$ cat src/rtl/vector_sweep_ctrl.sv
// Exhaustive input-sweep engine: applies 0..2^N_W-1, settles, samples, MISR-compacts responses.
// Optional response log (2^N_W x OUT_W) built when VSWEEP_LOG_EN is defined.
module vector_sweep_ctrl #(
    parameter int               N_W    = 4,
    parameter int               OUT_W  = 1,
    parameter int               SETTLE = 1,
    parameter int               SIG_W  = 16,
    parameter logic [SIG_W-1:0] POLY   = 16'h8005,
    parameter logic [SIG_W-1:0] SEED   = 16'h0000
) (
    input  logic             CK,
    input  logic             reset,
    input  logic             start,
    input  logic             abort,
    output logic [N_W-1:0]   vec_out,
    output logic             vec_valid,
    input  logic [OUT_W-1:0] dut_out,
    output logic             sample_strobe,
    output logic             busy,
    output logic             done,
    output logic [SIG_W-1:0] signature,
    output logic [N_W:0]     ones_count,
    input  logic [N_W-1:0]   rd_addr,
    output logic [OUT_W-1:0] rd_data
);

    typedef enum logic [2:0] {S_IDLE, S_APPLY, S_SETTLE, S_SAMPLE, S_DONE} state_t;

    state_t     state, state_nxt;
    logic [3:0] cnt;
    logic       last_vec;
    logic       accept;
    logic       do_sample;
    logic [SIG_W-1:0] misr_word;
    logic [SIG_W-1:0] misr_nxt;

    assign last_vec  = &vec_out;
    assign accept    = (state == S_IDLE) && start && !abort;
    assign do_sample = (state == S_SAMPLE) && !abort;
    assign misr_word = SIG_W'({vec_out, dut_out});
    assign misr_nxt  = (signature << 1) ^ (signature[SIG_W-1] ? POLY : '0) ^ misr_word;

    always_ff @(posedge CK or negedge reset) begin
        if (!reset) state <= S_IDLE;
        else        state <= state_nxt;
    end

    always_comb begin
        state_nxt     = state;
        vec_valid     = 1'b0;
        sample_strobe = 1'b0;
        busy          = 1'b1;
        done          = 1'b0;
        case (state)
            S_IDLE: begin
                busy = 1'b0;
                if (start) state_nxt = S_APPLY;
            end
            S_APPLY: begin
                vec_valid = 1'b1;
                state_nxt = (SETTLE > 0) ? S_SETTLE : S_SAMPLE;
            end
            S_SETTLE: begin
                vec_valid = 1'b1;
                if (cnt == 4'd1) state_nxt = S_SAMPLE;
            end
            S_SAMPLE: begin
                vec_valid     = 1'b1;
                sample_strobe = 1'b1;
                state_nxt     = last_vec ? S_DONE : S_APPLY;
            end
            S_DONE: begin
                done      = 1'b1;
                state_nxt = S_IDLE;
            end
            default: state_nxt = S_IDLE;
        endcase
        // abort wins over every transition, including start in IDLE
        if (abort) state_nxt = S_IDLE;
    end

    always_ff @(posedge CK or negedge reset) begin
        if (!reset) begin
            cnt        <= '0;
            vec_out    <= '0;
            signature  <= SEED;
            ones_count <= '0;
        end else begin
            if (state == S_APPLY)       cnt <= 4'(SETTLE);
            else if (state == S_SETTLE) cnt <= cnt - 4'd1;

            if (accept) begin
                vec_out    <= '0;
                signature  <= SEED;
                ones_count <= '0;
            end else if (do_sample) begin
                signature  <= misr_nxt;
                ones_count <= ones_count + (N_W+1)'(dut_out[0]);
                if (!last_vec) vec_out <= vec_out + 1'b1;
            end
        end
    end

`ifdef VSWEEP_LOG_EN
    logic [2**N_W-1:0][OUT_W-1:0] log_mem;

    always_ff @(posedge CK or negedge reset) begin
        if (!reset) begin
            log_mem <= '0;
            rd_data <= '0;
        end else begin
            if (do_sample) log_mem[vec_out] <= dut_out;
            rd_data <= log_mem[rd_addr];
        end
    end
`else
    logic unused_rd_addr;
    assign unused_rd_addr = ^rd_addr;
    assign rd_data        = '0;
`endif

endmodule
$ cat config.mk
export PLATFORM = ihp-sg13g2
export DESIGN_NAME = vector_sweep_ctrl
export DESIGN_NICKNAME = d
export VERILOG_FILES = /design/src/rtl/vector_sweep_ctrl.sv
export SDC_FILE = /design/constraint.sdc
export NUM_CORES = 1
export LEC_CHECK = 0
export BUFFER_PORTS_ARGS = -buffer_cell sg13g2_buf_2
export CAP_MARGIN = 20
export CORE_MARGIN = 22
export CORE_UTILIZATION = 49
export DETAILED_ROUTE_END_ITERATION = 16
export GPL_TIMING_DRIVEN = 0
export PLACE_DENSITY = 0.77
export REMOVE_ABC_BUFFERS = 1
export SYNTH_ARGS = -nofsm -noshare
export SYNTH_HDL_FRONTEND = slang
export SYNTH_SLANG_ARGS = --single-unit
$ cat constraint.sdc
create_clock -name CK -period 0.95 [get_ports CK]
set_input_delay 0.095 -clock CK [delete_from_list [all_inputs] [get_ports CK]]
set_output_delay 0.095 -clock CK [all_outputs]
set_load 0.01 [all_outputs]
$ cat ihp-sg13g2_excerpts/config.mk
# From ihp-sg13g2/config.mk (excerpt)
# A value set with ?= is a default, which the design's own settings replace.
export DONT_USE_CELLS += \
sg13g2_lgcp_1 \
sg13g2_sighold \
sg13g2_slgcp_1 \
sg13g2_dfrbp_2
export IO_PLACER_V ?= Metal2
export IO_PLACER_H ?= Metal3
export CORE_MARGIN ?= 17.5
export PLACE_DENSITY ?= 0.65
export MIN_ROUTING_LAYER    ?= Metal2
export MAX_ROUTING_LAYER    ?= Metal5
$ cat ihp-sg13g2_excerpts/tech.lef
# From ihp-sg13g2/lef/sg13g2_tech.lef (excerpt)
LAYER Metal1
  TYPE ROUTING ;
  DIRECTION HORIZONTAL ;
  PITCH 0.42 ;
  WIDTH 0.16 ;
END Metal1
LAYER Metal2
  TYPE ROUTING ;
  DIRECTION VERTICAL ;
  PITCH 0.48 ;
  WIDTH 0.20 ;
END Metal2
LAYER Metal3
  TYPE ROUTING ;
  DIRECTION HORIZONTAL ;
  PITCH 0.42 ;
  WIDTH 0.20 ;
END Metal3
LAYER Metal4
  TYPE ROUTING ;
  DIRECTION VERTICAL ;
  PITCH 0.48 ;
  WIDTH 0.20 ;
END Metal4
LAYER Metal5
  TYPE ROUTING ;
  DIRECTION HORIZONTAL ;
  PITCH 0.42 ;
  WIDTH 0.20 ;
END Metal5
# From ihp-sg13g2/lef/sg13g2_stdcell.lef (excerpt)
SITE CoreSite
  CLASS CORE ;
  SIZE 0.48 BY 3.78 ;
END CoreSite
$ cat ihp-sg13g2_excerpts/setRC.tcl
# From ihp-sg13g2/setRC.tcl (excerpt)
# Resistance in kohm and capacitance in pF, per um of wire. Final timing uses extracted values instead.
set_layer_rc -layer Metal2 -resistance 2.53519E-03 -capacitance 1.69121E-04
set_layer_rc -layer Metal3 -resistance 1.54329E-03 -capacitance 1.82832E-04
set_layer_rc -layer Metal4 -resistance 6.31424E-04 -capacitance 1.66454E-04
set_layer_rc -layer Metal5 -resistance 6.84051E-04 -capacitance 8.57431E-05
set_wire_rc -signal -resistance 2.07259E-03 -capacitance 1.73072E-04
set_wire_rc -clock -resistance 2.48603E-03 -capacitance 1.44812E-04
$ cat ihp-sg13g2_excerpts/cells.lib
/* An excerpt, not the whole library; the values are those that the flow read. It holds, for a
   selection of cell families, the type with the most total area after synthesis (run 1). Some cells
   of the worst setup path after layout (run 1) are included. Delay tables are given for some arcs
   of that path, cut to the rows and columns near its slews and loads. Everything else is left out.
   */
/* ihp-sg13g2/lib/sg13g2_stdcell_typ_1p20V_25C.lib */
library (sg13g2_stdcell_typ_1p20V_25C) {
  delay_model : table_lookup;
  capacitive_load_unit (1,pf);
  leakage_power_unit : "1pW";
  time_unit : "1ns";
  voltage_unit : "1V";
  nom_temperature : 25;
  nom_voltage : 1.2;
  operating_conditions (sg13g2_stdcell_typ_1p20V_25C) {
    process : 1;
    temperature : 25;
    voltage : 1.2;
  }
  lu_table_template (TIMING_DELAY_7x7ds1) {
    variable_1 : input_net_transition;
    variable_2 : total_output_net_capacitance;
  }
  cell (sg13g2_buf_8) {
    area : 23.5872;
    pin (X) {
      direction : "output";
      function : "A";
      timing () {
        related_pin : "A";
        timing_sense : positive_unate;
        timing_type : combinational;
        cell_fall (TIMING_DELAY_7x7ds1) {
          index_1 ("0.0186, 0.0966, 0.174");
          index_2 ("0.001, 0.1872");
          values ( \
            "0.0630408, 0.128584", \
            "0.100198, 0.166951", \
            "0.124937, 0.193854" \
          );
        }
      }
    }
    pin (A) {
      direction : "input";
      capacitance : 0.00856578;
    }
  }
  cell (sg13g2_dfrbpq_1) {
    area : 48.9888;
    cell_leakage_power : 510.516;
    pin (Q) {
      direction : "output";
      function : "IQ";
    }
    pin (CLK) {
      direction : "input";
      capacitance : 0.00276968;
    }
    pin (D) {
      direction : "input";
      capacitance : 0.00141962;
    }
    pin (RESET_B) {
      direction : "input";
      capacitance : 0.00508666;
    }
    ff (IQ,IQN) {
      clear : "RESET_B'";
      clocked_on : "CLK";
      next_state : "D";
    }
  }
  cell (sg13g2_dfrbpq_2) {
    area : 50.8032;
    pin (Q) {
      direction : "output";
      function : "IQ";
      timing () {
        related_pin : "CLK";
        timing_sense : non_unate;
        timing_type : rising_edge;
        cell_fall (TIMING_DELAY_7x7ds1) {
          index_1 ("0.0186, 0.0966");
          index_2 ("0.001, 0.0468");
          values ( \
            "0.166796, 0.229169", \
            "0.204373, 0.266674" \
          );
        }
      }
    }
    pin (CLK) {
      direction : "input";
      capacitance : 0.00277906;
    }
    pin (D) {
      direction : "input";
      capacitance : 0.00142328;
    }
    pin (RESET_B) {
      direction : "input";
      capacitance : 0.00513072;
    }
    ff (IQ,IQN) {
      clear : "RESET_B'";
      clocked_on : "CLK";
      next_state : "D";
    }
  }
  cell (sg13g2_nor2_2) {
    area : 10.8864;
    pin (Y) {
      direction : "output";
      function : "!(A+B)";
      timing () {
        related_pin : "A";
        timing_sense : negative_unate;
        timing_type : combinational;
        cell_rise (TIMING_DELAY_7x7ds1) {
          index_1 ("0.0186, 0.0966");
          index_2 ("0.0234, 0.039");
          values ( \
            "0.106203, 0.15156", \
            "0.136898, 0.183051" \
          );
        }
      }
    }
    pin (A) {
      direction : "input";
      capacitance : 0.00580332;
    }
    pin (B) {
      direction : "input";
      capacitance : 0.00560432;
    }
  }
  cell (sg13g2_o21ai_1) {
    area : 9.072;
    cell_leakage_power : 126.64;
    pin (Y) {
      direction : "output";
      function : "!((A1+A2)*B1)";
      timing () {
        related_pin : "A2";
        timing_sense : negative_unate;
        timing_type : combinational;
        cell_fall (TIMING_DELAY_7x7ds1) {
          index_1 ("0.0966, 0.174, 0.3294");
          index_2 ("0.001, 0.0234, 0.039");
          values ( \
            "0.0625656, 0.168741, 0.233757", \
            "0.0752713, 0.197652, 0.26575", \
            "0.0903018, 0.244209, 0.320506" \
          );
        }
      }
    }
    pin (A1) {
      direction : "input";
      capacitance : 0.00337155;
    }
    pin (A2) {
      direction : "input";
      capacitance : 0.0033406;
    }
    pin (B1) {
      direction : "input";
      capacitance : 0.00320963;
    }
  }
  cell (sg13g2_or2_2) {
    area : 10.8864;
    pin (X) {
      direction : "output";
      function : "(A+B)";
      timing () {
        related_pin : "B";
        timing_sense : positive_unate;
        timing_type : combinational;
        cell_fall (TIMING_DELAY_7x7ds1) {
          index_1 ("0.0186, 0.0966");
          index_2 ("0.001, 0.0468, 0.078");
          values ( \
            "0.114227, 0.192783, 0.230313", \
            "0.148559, 0.22736, 0.2652" \
          );
        }
      }
    }
    pin (A) {
      direction : "input";
      capacitance : 0.00245609;
    }
    pin (B) {
      direction : "input";
      capacitance : 0.00228363;
    }
  }
  cell (sg13g2_xnor2_1) {
    area : 14.5152;
    cell_leakage_power : 194.767;
    pin (Y) {
      direction : "output";
      function : "!(A^B)";
    }
    pin (A) {
      direction : "input";
      capacitance : 0.00562179;
    }
    pin (B) {
      direction : "input";
      capacitance : 0.00508831;
    }
  }
}
# Word level (Yosys, flattened, before mapping)
# Cells that the tools add are included.
# Widths: inputs -> output; s select.
totals:
  ff_bits: 32
  latchBits: 0
  ram_bits: 0
  mem_bits_ro: 0
  n_memories: 0
classes:
  addsub: 3
  n_mul: 0
  n_div: 0
  n_lt_le_gt_ge: 0
  n_eq_ne: 8
  shift: 0
  mux: 19
  n_bitwise: 2
  reduce_logical: 11
op_table:
  columns: ["op", "n"]
  rows:
  - ["$mux 16", 3]
  - ["$mux 4", 5]
  - ["$xor 16x16->16", 1]
  - ["$xor 16x5->16", 1]
  - ["$mux 3", 4]
  - ["$pmux 3 s4", 1]
  - ["$mux 5", 2]
  - ["$eq 3x2->1 const B", 2]
  - ["$ne 3x3->1 const B", 2]
  - ["$add 5x1->5", 1]
  - ["$add 4x1->4 const B", 1]
  - ["$eq 4x1->1 const B", 1]
  - ["$mux 1", 4]
  - ["$reduce_and 2->1", 2]
  - ["$reduce_and 4->1", 1]
  - ["$reduce_bool 2->1", 2]
  - ["$sub 4x1->4 const B", 1]
  - ["$eq 3x1->1 const B", 1]
  - ["$eq 3x3->1 const B", 1]
  - ["$logic_and 1x1->1", 3]
  - ["$logic_not 3->1", 1]
  - ["$reduce_or 3->1", 1]
  - ["$ne 2x1->1 const B", 1]
  - ["$logic_not 1->1", 1]

# Logic depth before layout (Yosys ltp)
# Gate-level depths: netlist (run 1).
depth:
  depth_word: 5
  mapped_depth: 6

# Worst setup path before layout (run 1)
# Ideal clock, no wire load.
synth_timing:
  path_kind: "reg2reg"
  startpoint: "register state[1]"
  endpoint: "register vec_out[2]"
  arrival_time_ns: 0.817
  required_ns: 0.828
  slack_ns: 0.011
  path_stages_with_launch: 7
  n_path_buf: 2
  synth_period_minus_slack_ns: 0.939
  path_cell_list: "dfrbpq_1 buf_16 and2_2 buf_8 nand4_1 mux2_1 nor2b_1"
synth_via:
  elab_chain_cells: 5
  elab_cells_between_ends: 9
synth_rtl:
  columns: ["item", "line", "rtl"]
  rows:
  - ["start: declaration", "29", "state_t state, state_nxt;"]
  - ["start signal: assignment", "45", "else state <= state_nxt;"]
  - ["$logic_not 3->1", "38", "assign accept = (state == S_IDLE) && start && !abort;"]
  - ["$logic_and 1x1->1 (2 in a row)", "38", null]
  - ["$ne 2x1->1 (no line) / $reduce_bool 2->1 (equally long branches)", null, null]
  - ["$reduce_and 2->1 (no line)", null, null]
  - ["end signal: assignment", "99", "if (!last_vec) vec_out <= vec_out + 1'b1;"]
  - ["end: declaration", "15", "output logic [N_W-1:0] vec_out,"]
# Several ways; a longest one is shown, not always the timed one.
# A chain may end at the register's enable or synchronous reset.

# Worst setup path after layout (run 1)
layout_timing:
  startpoint: "register state[2]"
  endpoint: "register signature[5]"
layout_via:
  elab_chain_cells: 4
  elab_cells_between_ends: 7
layout_rtl:
  columns: ["item", "line", "rtl"]
  rows:
  - ["$logic_not 3->1", "38", null]
  - ["$logic_and 1x1->1 (2 in a row)", "38", null]
  - ["$mux 16 / $reduce_bool 2->1 (equally long branches)", null, null]
  - ["end signal: assignment", "97", "signature <= misr_nxt;"]
  - ["end: declaration", "21", "output logic [SIG_W-1:0] signature,"]
# Several ways; a longest one is shown, not always the timed one.

# Cells and area after synthesis (run 1), for the excerpt's cell types
synth_cell_usage:
  columns: ["cell_type", "n", "area_um2"]
  rows:
  - ["dfrbpq_1", 32, 1567.6]
  - ["o21ai_1", 31, 281.2]
  - ["xnor2_1", 10, 145.2]
  - ["nor2_2", 4, 43.5]
  - ["buf_8", 1, 23.6]
  - ["other types (24)", 87, 841.8]
  - ["total", 165, 2903.0]

# Worst setup path after layout (run 1), arc by arc
# Extracted parasitics: loads include the wires, and delays are computed at the effective capacitance, not at the whole load.
layout_launch:
  path_kind: "reg2reg"
  launch_clk_at_ns: 0.2181
layout_arcs:
  columns: ["cell_type", "pins", "edge_in_out", "input_wire_delay_ns", "input_transition_ns", "load_cap_pF", "cell_delay_ns"]
  rows:
  - ["dfrbpq_2", "CLK -> Q", "rise -> fall", 0.0000, 0.0368, 0.0154, 0.1951]
  - ["buf_8", "A -> X", "fall -> fall", 0.0003, 0.0366, 0.0177, 0.0775]
  - ["or2_2", "B -> X", "fall -> fall", 0.0003, 0.0226, 0.0251, 0.1571]
  - ["buf_8", "A -> X", "fall -> fall", 0.0001, 0.0650, 0.0384, 0.0981]
  - ["buf_8", "A -> X", "fall -> fall", 0.0010, 0.0303, 0.0226, 0.0762]
  - ["nor2_2", "A -> Y", "fall -> rise", 0.0003, 0.0240, 0.0347, 0.1410]
  - ["o21ai_1", "A2 -> Y", "rise -> fall", 0.0004, 0.1564, 0.0036, 0.0859]
layout_capture:
  arrival_time_ns: 1.0513
  required_ns: 1.0484
  slack_ns: -0.0030

==> metrics.txt, run 1 <==
total grt overflow 0; critical path class reg -> reg; r2r setup slk -3 ps; setup repair after global routing missed its margin true; Buffers & Inverters on Critical Path 3; Pint 2.66 mW; total power divided by cell area 918 nW/um2; CP peak stage delay 200 ps; routed wire length per instance 24.9 um; Post-Route WL 5.76 mm; HP Class in -> reg; first-pass GRT wire length 8.73 mm; Comb power frac 18.6%; Mapped Avg Cell Area 17.6 um2; total placed cells including tap cells 203; cells after synthesis 165; P&R area growth vs syn 26.9%; most common cell after layout, fill and taps aside buf_2; filler cell count 272; Slew headroom 91.3%; leading area contributor after synthesis dfrbpq_1; Worst Max-Slew Pin Slew 219 ps; Ant. Diodes 0; die height 121 um; Syn Std Cell Area 2900 um2; CTS max path bufs 2; clk slew on worst S/H paths 40 ps; final core utilization 63.5%; final count of negative-setup-slack endpoints 1; Worst Hold Path Cells 3; max_cap viols 0; core footprint 5810 um2; clock sinks 32; proportion of layout cells with a drive suffix above 1 35.5%; distinct cell type count after synthesis 29; Worst Path Max Fanout 6; Cell Chain, Critical Path buf_8, or2_2, buf_8, buf_8, nor2_2, o21ai_1; Clock Latency Late Sink 220 ps; fin worst setup slack -2.97 ps; TNS Setup -2.97 ps; number of port buffers 33; Req. time, crit path 1050 ps; total track usage 5.60%; LEAKAGE 162 nW; I/O pins 39; fin cells 231; vias per cell 5.96; Slowest-stage cell, CP dfrbpq_2; startpoint class of the critical path flip-flop; Yosys reg bits 32; CTS tree done; initial DRC count 86; die area 14600 um2; Final Cycle Share 100%; Clock Tree Root buf_4; largest net degree at the start of global routing 9; failing checks negative setup slack; effective utilization at floorplan 50.0%; WP data arrival 1050 ps; Num CTS Buffers 9; post-layout min period 953 ps; Post-route DRC 0; Synth area leaders dfrbpq_1, o21ai_1, xnor2_1, nor2_1, buf_16; half-perimeter wire length after placement 3.97 mm; Max Slew Vio Count 0; yosys warns 1; Clk pwr share 18.9%; Crit path max-delay family simple AND/OR/NAND/NOR gates; Antenna Nets Post-Route 0; Peak VDD IR 11.0 mV; Flop pwr share 62.5%; Reg2Reg Depth 6; post-synth top area share 54.0%; vias 1377; instance count on the critical path 6; CP dominant cell by count buf_8; initial antenna violation count 0; row count 20; First-pass DRT Iterations 4; most frequent cells in the layout buf_2, o21ai_1, dfrbpq_1; # Taps 0; final net count 242; max-fanout violation count 0; final clock skew 4.89 ps; number of global-route vias before repair 1383; outcome finished, violations left; NetSw 0.720 mW; H-Tree Depth 3; Seq/Total Area, Yosys 54.0%; Final Hold Fails 0; final RePlAce weighted congestion 0.499; Peak Freq 1.05 GHz; Sw Share 21.3%; die width 121 um; CP Capture Type flip-flop
## worst paths after layout
path                                                 from                        end
min in group asynchronous                           reset       state[1]$_DFFE_PN0P_
worst max-delay path                 state[2]$_DFFE_PN0P_   signature[5]$_DFFE_PN0P_
worst max register to register       state[2]$_DFFE_PN0P_   signature[5]$_DFFE_PN0P_
max in group asynchronous                           reset   signature[6]$_DFFE_PN0P_
worst min-delay path                                abort       state[0]$_DFFE_PN0P_
worst min register to register  signature[12]$_DFFE_PN0P_  signature[13]$_DFFE_PN0P_
## state kept, by name, indices dropped and copies added, names as in the netlist
name,flops
signature,16
cnt,4
state,3
vec_out,4
ones_count,5
## worst reg2reg max path, stage by stage (launching register included)
cell	delay, ps
dfrbpq_2	200
buf_8	80
or2_2	160
buf_8	100
buf_8	80
nor2_2	140
o21ai_1	90
## metal layers
metal	GRT usage (%)	up-vias	routed length, um
Metal5	0	-	15
Metal4	0	4	157
Metal3	8.26	43	2320
Metal2	15.1	616	3270
Metal1	-	714	-
## through the flow
step | power (mW) | area, um2 | setup WS (ps) | hold WS [ps]
3_3_place_gp | 2.53 | 3040 | -254 | 286
6_report | 3.38 | 3690 | -2.97 | 114
3_5_place_dp | 2.57 | 3140 | -410 | 291
4_1_cts | 3.31 | 3550 | 6.34 | 112
5_1_grt | 3.51 | 3690 | -51.8 | 119
2_1_floorplan | 2.38 | 2740 | -38.0 | 192
## cell families (layout without fill, tap and decap cells)
family	after synthesis	count (layout)	share of synthesized area, %
simple gates	58	58	17.9
compound gates	39	39	12.5
flops	32	32	54.0
buf+inv	20	86	7.69
xor+xnor	14	14	7.00
other cells	1	1	0.250
mux	1	1	0.625
## what timing repair did
| action | CTS | global route |
|---|---|---|
| setup buffers | 15 | 7 |
| resized for setup | 30 | 18 |
| pin swaps | 10 | 15 |
| hold buffers | 0 | 0 |
| endpoints found under the setup margin | 29 | 26 |
## power by group through the flow
| stage | Sequential [mW] | Clock [mW] | Combinational (mW) |
|---|---|---|---|
| floorplan | 2.12 | 0 | 0.259 |
| global placement | 2.14 | 0 | 0.396 |
| detailed placement | 2.11 | 0 | 0.454 |
| CTS | 2.10 | 0.649 | 0.564 |
| global route | 2.12 | 0.698 | 0.692 |
| finish | 2.11 | 0.639 | 0.629 |
## cell usage after synthesis, drive strengths merged
cell,count
dfrbpq,32
o21ai,31
nor2,17
nand2,13
inv,11
xnor2,10
buf,9
a21oi,6
nand3,5
nand4,5
xor2,4
and2,3
nand2b,3
nand3b,3
nor3,3
nor4,3
a22oi,2
and3,1
mux2,1
nor2b,1
or2,1
tielo,1
## layout make-up
cell class	count	area, um2	area share, %
Clock buffer	9	131	3.55
Timing Repair Buffer	66	737	20.0
Multi-Input combinational cell	112	1180	31.9
Inverter	11	59.9	1.62
Sequential cell	32	1570	42.7
Tie cell	1	7.26	0.197
Power figures use the tool's default switching activity.
==> run 2: changes to the inputs <==
Settings changed: CORE_UTILIZATION 49 to 50, PLACE_DENSITY 0.77 to 0.76.
Clock period 0.95 ns to 0.9 ns, I/O delays scaled along.
==> run 2 against run 1 <==
Net effect: the run still ends with negative setup slack unresolved; worst setup slack got worse by 92 ps; design area is 3.9% higher; utilization rose by 6.9 points; sequential power grew 6%; register-to-register slack got worse by 90 ps; total power increased by 9.0%; global-route usage increased by 0.44 points; maximum frequency shrank 4.3%; non-clock buffer count grew 11; largest power group unchanged.
==> metrics.txt, run 2 (synthesis gave the netlist of run 1 again) <==
outcome finished, violations left; failing checks negative setup slack; HP Class in -> reg; most common cell after layout, fill and taps aside buf_2; clk slew on worst S/H paths 40 ps (about the same); Antenna Nets Post-Route 0 (unchanged); Final Cycle Share 111% (+10 points); Post-route DRC 0 (unchanged); die height 120 um (-0.64%); post-layout min period 995 ps (+42.4 ps); Clock Latency Late Sink 220 ps (about the same); fin cells 242 (+4.8%); Post-Route WL 6.65 mm (+15%); first-pass GRT wire length 9.48 mm (+8.7%); critical path class reg -> reg; Top Registers signature: 16 flops, ones_count: 5 flops; Top reg by flops signature; WP data arrival 1070 ps (+20 ps); Peak VDD IR 9.99 mV (-9.2%); vias per cell 6.26 (+5.0%); die area 14400 um2 (-1.3%); total grt overflow 0 (unchanged); number of port buffers 33 (unchanged); Slew headroom 90.3% (-0.93 points); LEAKAGE 132 nW (-18%); First-pass DRT Iterations 4 (unchanged); CP Capture Type flip-flop; setup repair after global routing missed its margin true; Num CTS Buffers 9 (unchanged); total power divided by cell area 962 nW/um2 (+4.8%); Peak Freq 1.00 GHz (-4.3%); startpoint class of the critical path flip-flop; routed wire length per instance 27.5 um (+10%); total placed cells including tap cells 203 (unchanged); H-Tree Depth 3 (unchanged); effective utilization at floorplan 53.3% (+3.3 points); die width 120 um (-0.64%); initial DRC count 88 (+2.3%); largest net degree at the start of global routing 9 (unchanged); post-route cell area 3830 um2 (+3.9%); half-perimeter wire length after placement 4.23 mm (+6.5%); fin worst setup slack -95.4 ps (-92.4 ps); max_cap viols 0 (unchanged); final clock skew 3.65 ps (-1.24 ps); number of global-route vias before repair 1463 (+5.8%); final net count 253 (+4.5%); max-fanout violation count 0 (unchanged); most frequent cells in the layout buf_2, o21ai_1, dfrbpq_1; final core utilization 70.3% (+6.9 points); Max Slew Vio Count 0 (unchanged); Ant. Diodes 0 (unchanged); final RePlAce weighted congestion 0.493 (-1.3%); max reg flops 16 (unchanged); core footprint 5450 um2 (-6.2%); Final Hold Fails 0 (unchanged); final count of negative-setup-slack endpoints 29 (+28); CTS tree done; CTS max path bufs 2 (unchanged); TNS Setup -1290 ps (-1290 ps); row count 19 (-5.0%); vias 1514 (+9.9%); clock sinks 32 (unchanged); initial antenna violation count 0 (unchanged); placed inst area 3140 um2 (unchanged); Req. time, crit path 980 ps (-70 ps); P&R area growth vs syn 31.9%; # Taps 0 (unchanged); Worst Path Max Fanout 6 (unchanged); I/O pins 39 (unchanged); total track usage 6.05% (+0.44 points); proportion of layout cells with a drive suffix above 1 38.4% (+2.9 points); Total Power 3.69 mW (+9.0%); Clock Tree Root buf_4; Worst Max-Slew Pin Slew 242 ps (+23.3 ps)
==> run 2: changes by cell type in the layout (fill, tap and decap cells not counted), moves of 2 or more <==
cell    delta
nor2_1     -2
buf_2      +5
nor2_2     +2
buf_1      +3
buf_8      +2
==> run 2: report_power, final <==
part	switching, mW	internal (mW)
Combinational	0.395	0.377
Clock	0.313	0.365
Sequential	0.115	2.12
Total	0.824	2.86
==> run 2: worst paths after layout <==
check                                     startpoint                         to  slack (ps)  cells after the start
min in group asynchronous                      reset   signature[9]$_DFFE_PN0P_         220                      2
max                             state[2]$_DFFE_PN0P_   signature[5]$_DFFE_PN0P_        -100                      7
min                                          dut_out   signature[0]$_DFFE_PN0P_         130                      3
max in group asynchronous                      reset   signature[1]$_DFFE_PN0P_         120                      4
max reg2reg                     state[2]$_DFFE_PN0P_   signature[5]$_DFFE_PN0P_        -100                      7
min reg2reg                signature[12]$_DFFE_PN0P_  signature[13]$_DFFE_PN0P_         300                      2
==> run 2: metrics by stage <==
step           hold WS [ps]  setup slack (ps)
6_report                130             -95.4
5_1_grt                 116              -140
4_1_cts                94.5             -52.8
3_5_place_dp            291              -403
3_3_place_gp            283              -284
2_1_floorplan           187             -88.0
==> run 2: what timing repair did <==
action                     CTS  global route
setup buffers               21            11
pin swaps                   15            21
setup endpoints to repair   29            33
gates resized for setup     41            15
hold buffers                 0             0
==> run 2: metal layers <==
metal | global-route usage [%] | share of wire, % | wire length (um) | vias to the layer above
Metal1 | - | - | - | 736
Metal2 | 16.9 | 56 | 3750 | 704
Metal3 | 8.29 | 37 | 2480 | 74
Metal4 | 0.134 | 6.3 | 416 | 0
Metal5 | 0 | 0 | 0 | -
==> run 2: final cells by class <==
cell class	count	area [um2]
timing repair buffer	77	865
tie	1	7.26
clock buffer	9	131
inverter	11	59.9
fill	241	1620
multi-input combinational	112	1190
sequential	32	1570
==> run 2: critical path, cell delays in order (launching register included) <==
cell and delay (ps):
dfrbpq_2 200, buf_8 80, or2_2 170, buf_8 100, nor2_2 80, buf_8 110, nand2_2 60, o21ai_1 60
==> run 3: changes to the inputs <==
Settings changed: PLACE_DENSITY 0.76 to not set, PLACE_DENSITY_LB_ADDON set to 0.08.
==> run 3 against run 2 <==
Net effect: the flow still finishes with violations (negative setup slack); worst setup slack improved by 65 ps; flip-flop and latch count did not move; total power fell by 1.9%; utilization fell by 0.87 points; non-clock buffer count rose by 5; sequential power barely moved; global-route usage rose by 0.33 points; via count fell by 4.3%; die area did not move; hold slack got worse by 34 ps.
==> metrics.txt, run 3 (synthesis gave the netlist of run 1 again) <==
outcome finished, violations left; failing checks negative setup slack; CTS tree done; Clock Latency Late Sink 220 ps (about the same); fin worst setup slack -30.8 ps (+64.6 ps); startpoint class of the critical path flip-flop; Worst Max-Slew Pin Slew 243 ps (+0.296 ps); r2r setup slk -30 ps (+60 ps); Slew headroom 90.3% (about the same); Antenna Nets Post-Route 0 (unchanged); Num CTS Buffers 9 (unchanged); final clock skew 2.96 ps (-0.686 ps); clock sinks 32 (unchanged); WP data arrival 1030 ps (-40 ps); die area 14400 um2 (unchanged); setup repair after global routing missed its margin true; largest net degree at the start of global routing 9 (unchanged); CTS max path bufs 2 (unchanged); post-layout min period 931 ps (-64.6 ps); Post-route DRC 0 (unchanged); total power divided by cell area 956 nW/um2 (-0.70%); filler cell count 268 (+11%); total track usage 6.38% (+0.33 points); most frequent cells in the layout buf_2, o21ai_1, buf_1; core footprint 5450 um2 (unchanged); final RePlAce weighted congestion 0.506 (+2.8%); effective utilization at floorplan 53.3% (unchanged); First-pass DRT Iterations 4 (unchanged); die width 120 um (unchanged); total grt overflow 0 (unchanged); Top Registers signature: 16 flops, ones_count: 5 flops; final count of negative-setup-slack endpoints 9 (-69%); initial antenna violation count 0 (unchanged); Req. time, crit path 1000 ps (+20 ps); Clock Tree Root buf_4; final core utilization 69.5% (-0.87 points); total placed cells including tap cells 203 (unchanged); I/O pins 39 (unchanged); FF-to-FF End ones_count[3]$_DFFE_PN0P_; sequential cell area 1570 um2 (unchanged); critical path class reg -> reg; post-route cell area 3780 um2 (-1.2%); LEAKAGE 128 nW (-3.1%); CTS hold repair buffers 0 (unchanged); proportion of layout cells with a drive suffix above 1 35.6% (-2.8 points); Final Cycle Share 103% (-7.2 points); Peak Freq 1.07 GHz (+6.9%); vias 1449 (-4.3%); area of the multi-input gates 1190 um2 (-0.30%); half-perimeter wire length after placement 4.21 mm (-0.46%); most common cell after layout, fill and taps aside buf_2; Top reg by flops signature; Post-Route WL 6.30 mm (-5.3%); Max Slew Vio Count 0 (unchanged); routed wire length per instance 25.5 um (-7.2%); hold wc startpoint abort; number of port buffers 33 (unchanged); HP Class in -> reg; vias per cell 5.87 (-6.2%); die height 120 um (unchanged); initial DRC count 85 (-3.4%); CP Capture Type flip-flop; Total Power 3.61 mW (-1.9%); Peak VDD IR 8.67 mV (-13%); Place WS -438 ps (-35.0 ps); fin cells 247 (+2.1%); Worst Hold Path Cells 3 (unchanged); P&R area growth vs syn 30.3%; number of global-route vias before repair 1497 (+2.3%); Worst Path Max Fanout 6 (unchanged); max reg flops 16 (unchanged); max_cap viols 0 (unchanged); placed inst area 3140 um2 (unchanged); # Taps 0 (unchanged); Ant. Diodes 0 (unchanged); Hold EP state[0]$_DFFE_PN0P_; Final Hold Fails 0 (unchanged); final net count 258 (+2.0%); row count 19 (unchanged); H-Tree Depth 3 (unchanged); max-fanout violation count 0 (unchanged); first-pass GRT wire length 9.86 mm (+4.0%); clk slew on worst S/H paths 40 ps (about the same); Reg2Reg Depth 6 (-1); worst reg2reg startpoint state[0]$_DFFE_PN0P_
-- run 3: cell types whose count changed in the layout (fill, tap and decap cells not counted), sizes merged --
cell  delta
buf      +5
-- run 3: routing by layer --
metal	vias to the layer above	track usage, %	routed length [um]
Metal5	-	0	0
Metal4	0	0	224
Metal3	42	9.24	2580
Metal2	660	17.3	3490
Metal1	747	-	-
-- run 3: what timing repair did --
item / 4_1_cts / 5_1_grt
resized for setup: 33 / 21
endpoints found under the setup margin: 31 / 35
cloned: 0 / 0
pin swaps: 15 / 16
setup buffers: 26 / 13
-- run 3: power by group --
group | switching, mW | internal [mW]
Clock | 0.316 | 0.364
Combinational | 0.369 | 0.324
Sequential | 0.121 | 2.12
Total | 0.806 | 2.81
-- run 3: metrics by stage --
stage	hold WS (ps)	TNS, ps
finish	96.0	-120
global route	92.0	-1100
floorplan	187	-290
global placement	285	-4580
detailed placement	288	-7870
CTS	88.7	-413
-- run 3: layout make-up --
cell class                 instances  share of cell area, %
tie                                1                  0.192
timing repair buffer              82                   21.7
clock buffer                       9                   3.45
inverter                          11                   1.58
sequential                        32                   41.6
multi-input combinational        112                   31.5
-- run 3: worst max-delay path by stage --
stage,start,end,slack (ps),cells after the start
3_3_place_gp,state[2]$_DFFE_PN0P_,vec_out[3]$_DFFE_PN0P_,-310,4
2_1_floorplan,state[2]$_DFFE_PN0P_,vec_out[3]$_DFFE_PN0P_,-90,4
4_1_cts,state[2]$_DFFE_PN0P_,vec_out[2]$_DFFE_PN0P_,-60,6
3_5_place_dp,state[2]$_DFFE_PN0P_,vec_out[3]$_DFFE_PN0P_,-440,7
5_1_grt,state[2]$_DFFE_PN0P_,ones_count[1]$_DFFE_PN0P_,-90,6
6_report,state[0]$_DFFE_PN0P_,ones_count[3]$_DFFE_PN0P_,-30,6
-- run 3: critical path: stages, from the launching register on --
cell,delay (ps)
dfrbpq_2,220
buf_2,90
nand2_2,90
buf_8,110
nor4_2,130
xnor2_1,110
nor2_1,60
